[config.mk]
export PLATFORM = ihp-sg13g2
export DESIGN_NAME = axi_lite_write_slave
export DESIGN_NICKNAME = d
export VERILOG_FILES = /design/src/rtl/axi_lite_write_slave.sv
export SDC_FILE = /design/constraint.sdc
export NUM_CORES = 1
export LEC_CHECK = 0
export ABC_AREA = 1
export BUFFER_PORTS_ARGS = -buffer_cell sg13g2_buf_4
export CORE_ASPECT_RATIO = 0.7
export CORE_MARGIN = 20
export CORE_UTILIZATION = 53
export DETAILED_ROUTE_END_ITERATION = 16
export PLACE_DENSITY = 0.9
export SLEW_MARGIN = 10
export SYNTH_ARGS = -nofsm -noshare
export SYNTH_HDL_FRONTEND = slang
export SYNTH_SLANG_ARGS = --single-unit
export TNS_END_PERCENT = 10
[constraint.sdc]
create_clock -name clk -period 1.9 [get_ports clk]
set_input_delay 0.57 -clock clk [delete_from_list [all_inputs] [get_ports clk]]
set_output_delay 0.57 -clock clk [all_outputs]
set_load 0.02 [all_outputs]
[src/rtl/axi_lite_write_slave.sv]
// AXI4-Lite write-only slave: captures one AW/W pair, issues a single-cycle
// write pulse downstream, then returns a B response (SLVERR when out of range).
module axi_lite_write_slave #(
  parameter int AXI_ADDR_WIDTH = 32,
  parameter int ADDR_SPACE     = 547684
) (
  input  logic                      clk,
  input  logic                      rst_n,
  input  logic [AXI_ADDR_WIDTH-1:0] s_axi_awaddr,
  input  logic                      s_axi_awvalid,
  output logic                      s_axi_awready,
  input  logic [31:0]               s_axi_wdata,
  input  logic [3:0]                s_axi_wstrb,
  input  logic                      s_axi_wvalid,
  output logic                      s_axi_wready,
  output logic [1:0]                s_axi_bresp,
  output logic                      s_axi_bvalid,
  input  logic                      s_axi_bready,
  output logic [AXI_ADDR_WIDTH-1:0] axi_wr_addr,
  output logic [31:0]               axi_wr_data,
  output logic [3:0]                axi_wr_strobe,
  output logic                      axi_wr_en
);

  typedef enum logic [1:0] {
    IDLE  = 2'd0,
    WRITE = 2'd1,
    RESP  = 2'd2
  } state_t;

  localparam logic [1:0] RESP_OKAY   = 2'b00;
  localparam logic [1:0] RESP_SLVERR = 2'b10;

  localparam logic [AXI_ADDR_WIDTH-1:0] ADDR_LIMIT = AXI_ADDR_WIDTH'(ADDR_SPACE);
  localparam logic [AXI_ADDR_WIDTH-1:0] ALIGN_MASK = ~AXI_ADDR_WIDTH'(3);

  state_t                      state;
  logic                        aw_captured;
  logic                        w_captured;
  logic [AXI_ADDR_WIDTH-1:0]   aw_addr_q;
  logic [31:0]                 w_data_q;
  logic [3:0]                  w_strb_q;
  logic                        in_range_q;

  logic                        aw_fire;
  logic                        w_fire;
  logic                        aw_done;
  logic                        w_done;
  logic [AXI_ADDR_WIDTH-1:0]   next_addr;
  logic [31:0]                 next_data;
  logic [3:0]                  next_strb;
  logic                        next_in_range;

  // Merge the live handshake with the holding registers so the second
  // handshake (or both together) can launch the write on that same edge.
  always_comb begin
    aw_fire       = 1'b0;
    w_fire        = 1'b0;
    if (state == IDLE) begin
      aw_fire = s_axi_awvalid & s_axi_awready;
      w_fire  = s_axi_wvalid & s_axi_wready;
    end
    aw_done       = aw_captured | aw_fire;
    w_done        = w_captured | w_fire;
    next_addr     = aw_fire ? (s_axi_awaddr & ALIGN_MASK) : aw_addr_q;
    next_data     = w_fire ? s_axi_wdata : w_data_q;
    next_strb     = w_fire ? s_axi_wstrb : w_strb_q;
    next_in_range = (next_addr < ADDR_LIMIT);
  end

  // NOTE: every register here uses <=, so all reads in this block see the
  // pre-edge values; this is what keeps the single-block FSM race-free.
  always_ff @(posedge clk or negedge rst_n) begin
    if (!rst_n) begin
      state         <= IDLE;
      aw_captured   <= 1'b0;
      w_captured    <= 1'b0;
      // NOTE: the holding registers are reset too; they are only a few
      // flops and it keeps the outputs deterministic after reset.
      aw_addr_q     <= '0;
      w_data_q      <= '0;
      w_strb_q      <= '0;
      in_range_q    <= 1'b0;
      s_axi_awready <= 1'b0;
      s_axi_wready  <= 1'b0;
      s_axi_bvalid  <= 1'b0;
      s_axi_bresp   <= RESP_OKAY;
      axi_wr_addr   <= '0;
      axi_wr_data   <= '0;
      axi_wr_strobe <= '0;
      axi_wr_en     <= 1'b0;
    end else begin
      axi_wr_en <= 1'b0;
      case (state)
        IDLE: begin
          if (aw_fire) begin
            aw_addr_q   <= next_addr;
            aw_captured <= 1'b1;
          end
          if (w_fire) begin
            w_data_q   <= next_data;
            w_strb_q   <= next_strb;
            w_captured <= 1'b1;
          end
          if (aw_done && w_done) begin
            state         <= WRITE;
            s_axi_awready <= 1'b0;
            s_axi_wready  <= 1'b0;
            axi_wr_addr   <= next_addr;
            axi_wr_data   <= next_data;
            axi_wr_strobe <= next_strb;
            axi_wr_en     <= next_in_range && (next_strb != 4'b0000);
            in_range_q    <= next_in_range;
          end else begin
            s_axi_awready <= !aw_done;
            s_axi_wready  <= !w_done;
          end
        end

        WRITE: begin
          state        <= RESP;
          s_axi_bvalid <= 1'b1;
          s_axi_bresp  <= in_range_q ? RESP_OKAY : RESP_SLVERR;
        end

        RESP: begin
          // Readies stay low here; IDLE raises them one edge later.
          if (s_axi_bready) begin
            state        <= IDLE;
            s_axi_bvalid <= 1'b0;
            s_axi_bresp  <= RESP_OKAY;
            aw_captured  <= 1'b0;
            w_captured   <= 1'b0;
          end
        end

        default: state <= IDLE;
      endcase
    end
  end

endmodule

==> results of run 1 <==
==> sequential cells by signal (all words and copies together) (netlist names) <==
register / cells
aw_addr_q: 32
aw_captured: 1
axi_wr_addr: 32
axi_wr_data: 32
axi_wr_en: 1
axi_wr_strobe: 4
in_range_q: 1
s_axi_awready: 1
s_axi_bresp: 1
s_axi_bvalid: 1
s_axi_wready: 1
state: 2
w_captured: 1
w_data_q: 32
w_strb_q: 4
==> where the power goes <==
group | switching (uW) | internal (uW)
clock | 1090 | 2510
combinational | 1950 | 2230
sequential | 457 | 6270
==> Yosys cell counts, types with 3 or more instances <==
library cell / number / area [um^2]
a21oi_1: 7 / 63.5
mux2_1: 83 / 1510
mux2_2: 12 / 240
nand2_2: 3 / 32.7
inv_1: 35 / 191
nand3_1: 6 / 54.4
dfrbpq_1: 146 / 7150
o21ai_1: 37 / 336
buf_8: 4 / 94.3
buf_1: 13 / 94.3
nor2_1: 6 / 43.5
nand2b_1: 19 / 172
nand2_1: 36 / 261
==> worst min path at each step <==
stage / start / to
CTS: in_range_q / s_axi_bresp[1]
floorplan: in_range_q / s_axi_bresp[1]
finish: in_range_q / s_axi_bresp[1]
detailed placement: aw_addr_q[0] / aw_addr_q[0]
global placement: aw_addr_q[1] / aw_addr_q[1]
global route: aw_addr_q[0] / aw_addr_q[0]
==> critical path: stages <==
cell and delay (ns):
buf_4 0.07, nand2_2 0.06, inv_1 0.09, nand2_2 0.14
buf_2 0.15, o21ai_1 0.18, nor2_1 0.09, nand2_1 0.05
nand2_1 0.05, nand2_1 0.05, nand2_1 0.06, nand2_1 0.06
nand2_1 0.05, nand2_1 0.05, nand2_2 0.06, nor2b_2 0.05
==> kinds of logic (layout without fill, tap and decap cells) <==
family,count (synthesis),in the layout,share of synthesized area
multiplexers,95,95,0.166
AND/OR/NAND/NOR,81,81,0.0674
buffers and inverters,56,316,0.0463
flip-flops,146,146,0.681
AO/OA/AOI/OAI,44,44,0.0380
other,1,1,0.000691
==> cell type report <==
cell class                      instances  area, um^2  area share
Clock buffer                           49        1500       0.103
Clock inverter                         14        76.2     0.00524
Inverter                               36         198      0.0136
Multi-Input combinational cell        220        2850       0.196
Sequential cell                       146        7150       0.492
Tie cell                                1        7.26    0.000499
Timing Repair Buffer                  217        2740       0.189
==> routing by layer <==
layer | GRT usage | vias to the layer above
Metal5 | 0 | -
Metal4 | 0.00375 | 4
Metal3 | 0.147 | 80
Metal2 | 0.228 | 1913
Metal1 | - | 2043
==> through the flow <==
stage / cell area, um^2 / hold slack, ns / std cells / worst slack [ns]
floorplan: 10500 / 0.247 / 423 / 0.242
global placement: 13000 / 0.265 / 620 / 0.0443
detailed placement: 13000 / 0.273 / 620 / -0.0799
CTS: 14500 / 0.280 / 683 / 0.323
global route: 14500 / 0.292 / 683 / 0.176
finish: 14500 / 0.277 / 683 / 0.325
==> flow_summary.ini, run 1 <==
[worst_setup_path]
cp-startpoint = s_axi_awvalid
critPathLaunchType = input port
crit_type = in -> reg
required_ns = 2.14
worstSetupEndpoint = axi_wr_en
regToRegStartpoint = state[1]
crit_path_max_fanout = 7
rr_endpoint = axi_wr_data[24]
end_kind = flip-flop
r2r_slack_ns = 0.35
rr_worst_depth = 7
arrival_ns = 1.81

[timing]
fin_skew_ns = 0.00600
drv_fanout = 1
slew_headroom = 0.876
finalSetupTns_ns = 0
rsz0062_at_grt = no
finalCritPeriodShare = 0.829
hold_viol_final = 0
fmax_mhz = 635
final-setup-viol-count = 0
tightest_slew_ns = 0.310
min_period_ns = 1.57
drv_slew = 0

[global_routing]
grt_antenna_before_repair = 0
grt_first_pass_wirelength_mm = 33.5
grtUsageTotal = 0.0922
gr-total-overflow = 0
grt_max_degree = 17
grt_pass1_vias = 4527

[route]
drc = 0
detail-route-antenna-nets = 0
dr_wl_metal4_um = 428
top_layer = Metal5
firstDrtPassIters = 5
wire_per_inst_um = 32.4
drt_iter0_markers = 155
vias_per_cell = 5.92
via_count = 4040
routed_wl_mm = 22.1
wl_metal2_mm = 11.9
route.metal3.wl_mm = 9.78

[outcome]
status = complete, but fails checks
failed_checks = fanout limit

[cells_and_area]
fillers = 678
final_cell_mix = dfrbpq_1, buf_4, mux2_1, buf_1, inv_1
antenna_cells = 0
fin_util = 0.763
syn_to_final_growth_pct = 38.4
drive_above_1_share = 0.337
fin_nets = 744
layout_commonest_cell = dfrbpq_1

[cts]
cts_resized = 0
numCtsBuffers = 49
clk_path_buf_depth = 3
postCtsSetupBuffers = 0
h-tree-depth = 5
cts_root_buffer = buf_8
clk_pin_slew_worst_paths_ns = 0.03
cts_tree = done
cts_sinks = 146
hold_buffers = 0
clkLatencyLatePin_ns = 0.36

[floorplanning]
ios = 147
die-area_um2 = 32800
rows = 30
die_w_um = 208
start_util = 0.551
coreArea_um2 = 19100
fp.dieH_um = 158
taps = 0

[synthesis]
syn_avg_cell_area_um2 = 24.8
syn_area_um2 = 10500
yosysWarnings = 1
ys_types = 25
syn_nets = 496
yosysSeqAreaShare = 0.681
ys_seq_elements = 146
syn-instance-count = 423
synth_ff_type = dfrbpq_1

[min_path]
min_delay_path_depth = 1
hold_class = reg -> reg

[pwr]
powerDensity_nw_per_um2 = 999
total_power_uw = 14500
ir_worst_vdd_mv = 7.60
leakage_uw = 0.440

[placement]
portBuffers = 143
place.gp.congestion = 0.558
hpwl_mm = 16.1

[flow_run]
maxCapViolCount = 0
Note: power is estimated with default switching activity, not from simulation.
==> run 2: changes to the inputs <==
ABC_AREA = 0   (was 1)
clock period = 1.5 ns   (was 1.9 ns; I/O delays follow)
==> flow_summary.ini, run 2 <==
[outcome]
status = complete, but fails checks
failed_checks = fanout limit

[synthesis]
yosys-top-cells-count = dfrbpq_1, mux2_1, buf_4
yosysMostFrequentCell = dfrbpq_1
syn_nets = 442
yosysSeqAreaShare = 0.677
ys_seq_elements = 146
yosysTopAreaCellShare = 0.677
syn_avg_cell_area_um2 = 28.6
yosysTopAreaCell = dfrbpq_1
ys_types = 28
syn_area_um2 = 10600
yosysWarnings = 1
syn-instance-count = 369
synth.area.top_cells = dfrbpq_1, mux2_1, buf_8
synth_ff_type = dfrbpq_1

[cts]
numCtsBuffers = 49
clk_path_buf_depth = 3
h-tree-depth = 5
clk_pin_slew_worst_paths_ns = 0.02
hold_buffers = 0
cts_resized = 0
cts_tree = done
clkLatencyLatePin_ns = 0.37
cts_root_buffer = buf_8
postCtsSetupBuffers = 0
cts_sinks = 146

[placement]
portBuffers = 143
placed_cell_area_um2 = 12900
post-place-ws_ns = -0.0344
hpwl_mm = 15.9
place_inst = 551
place.gp.congestion = 0.570

[route]
vias_per_cell = 5.97
via_count = 3666
firstDrtPassIters = 4
detail-route-antenna-nets = 0
drt_iter0_markers = 116
drc = 0
routed_wl_mm = 20.6
wire_per_inst_um = 33.6

[worst_setup_path]
required_ns = 1.74
crit_type = reg -> reg
cp_top_family = buffers and inverters
arrival_ns = 1.66
path_buf_inv = 2
crit_path_max_fanout = 8
regToRegStartpoint = state[1]
end_kind = flip-flop
rr_endpoint = axi_wr_data[13]
rr_worst_depth = 6
r2r_slack_ns = 0.08
critPathLaunchType = flip-flop
critPathSlowestCell = dfrbpq_1
crit_chain = or2_1, nor2_2, o21ai_1, buf_8, buf_1, mux2_1
cp_slowest_stage_delay_ns = 0.25

[pwr]
p_int_uw = 14000
seqPwrFrac = 0.479
powerDensity_nw_per_um2 = 1240
combPwrFrac = 0.268
ir_worst_vdd_mv = 20.5
sw_frac_of_total = 0.221
power.share.clock = 0.252
total_power_uw = 17900
net-switching-power_uw = 3970
leakage_uw = 0.440

[cells_and_area]
antenna_cells = 0
fin_nets = 675
final_cell_mix = buf_4, dfrbpq_1, mux2_1, buf_8, buf_1
syn_to_final_growth_pct = 37.5
fin_util = 0.760
drive_above_1_share = 0.353
fin_cells = 614
design_area_um2 = 14500
layout_commonest_cell = buf_4

[timing]
drv_fanout = 1
finalCritPeriodShare = 0.945
fin_skew_ns = 0.00882
final.setup.worst_slack_ns = 0.0826
slew_headroom = 0.900
hold_viol_final = 0
fmax_mhz = 705
drv_slew = 0
min_period_ns = 1.42
tightest_slew_ns = 0.250
final-setup-viol-count = 0
rsz0062_at_grt = no

[flow_run]
maxCapViolCount = 0

[global_routing]
busiest_layer = Metal2
grt_use_metal2 = 0.202
grt_antenna_before_repair = 0
gr-total-overflow = 0
use_metal3 = 0.145
grt_pass1_vias = 4239
grt_first_pass_wirelength_mm = 31.1
metal4_usage = 0
grt_max_degree = 17
grtUsageTotal = 0.0851

[floorplanning]
die-area_um2 = 33000
coreArea_um2 = 19100
ios = 147
taps = 0
start_util = 0.553
die_w_um = 209
fp.dieH_um = 158
rows = 30

[min_path]
hold_class = reg -> reg
worstHoldStart = aw_addr_q[1]
holdPathEnd = aw_addr_q[1]
min_delay_path_depth = 1
-- run 2: cell count changes after synthesis, moves of 6 or more --
cell / previous run / this run
inv_1: 35 / 3
buf_1: 13 / 1
buf_4: 0 / 7
nand2_1: 36 / 6
and2_1: 0 / 6
o21ai_1: 37 / 3
nand2b_1: 19 / 3
mux2_2: 12 / 0
mux2_1: 83 / 133
-- run 2: worst reg2reg max path: stages, from the launching register on --
cell and delay (ns):
dfrbpq_1 0.25, or2_1 0.20, nor2_2 0.07, o21ai_1 0.22
buf_8 0.16, buf_1 0.18, mux2_1 0.20
-- run 2: per-stage QoR --
| step | hold slack [ns] | setup TNS (ns) |
|---|---|---|
| floorplan | 0.253 | 0 |
| global placement | 0.263 | -0.153 |
| detailed placement | 0.264 | -0.274 |
| CTS | 0.271 | 0 |
| global route | 0.269 | 0 |
| finish | 0.276 | 0 |
-- run 2: layout make-up --
class                   instances  area (um^2)
flip-flops and latches        146         7150
inverters                       3         16.3
fillers                       690         4580
clock inverters                14         76.2
multi-input cells             202         3120
clock buffers                  49         1500
tie cells                       1         7.26
repair buffers                199         2650
-- run 2: how the worst max path moves through the flow --
stage,start,to,slack (ns),cells after the start
4_1_cts,state[1],axi_wr_addr[19],0.11,6
5_1_grt,state[1],axi_wr_addr[1],0.00009,6
3_3_place_gp,s_axi_awaddr[26],axi_wr_en,-0.08,7
2_1_floorplan,s_axi_awaddr[26],axi_wr_en,0.23,5
3_5_place_dp,s_axi_awvalid,axi_wr_addr[23],-0.03,7
6_report,state[1],axi_wr_data[13],0.08,6
-- run 2: metal layers --
layer,part of all wire,up-vias,wire (um)
Metal5,0,-,0
Metal4,0.0037,0,76
Metal3,0.47,15,9770
Metal1,-,1934,-
Metal2,0.52,1717,10800
-- run 2: kinds of logic after synthesis --
group	share of synthesized area
AOI/OAI and AO/OA	0.0191
muxes	0.229
other	0.000687
and+or+nand+nor	0.0479
DFF	0.677
buffers and inverters	0.0265
-- run 2: power groups by stage --
| stage | sequential, uW | combinational, uW | clock, uW |
|---|---|---|---|
| floorplan | 8920 | 2490 | 0 |
| global placement | 8570 | 4690 | 0 |
| detailed placement | 8640 | 4840 | 0 |
| CTS | 8620 | 4880 | 4560 |
| global route | 8740 | 5150 | 4740 |
| finish | 8600 | 4810 | 4530 |
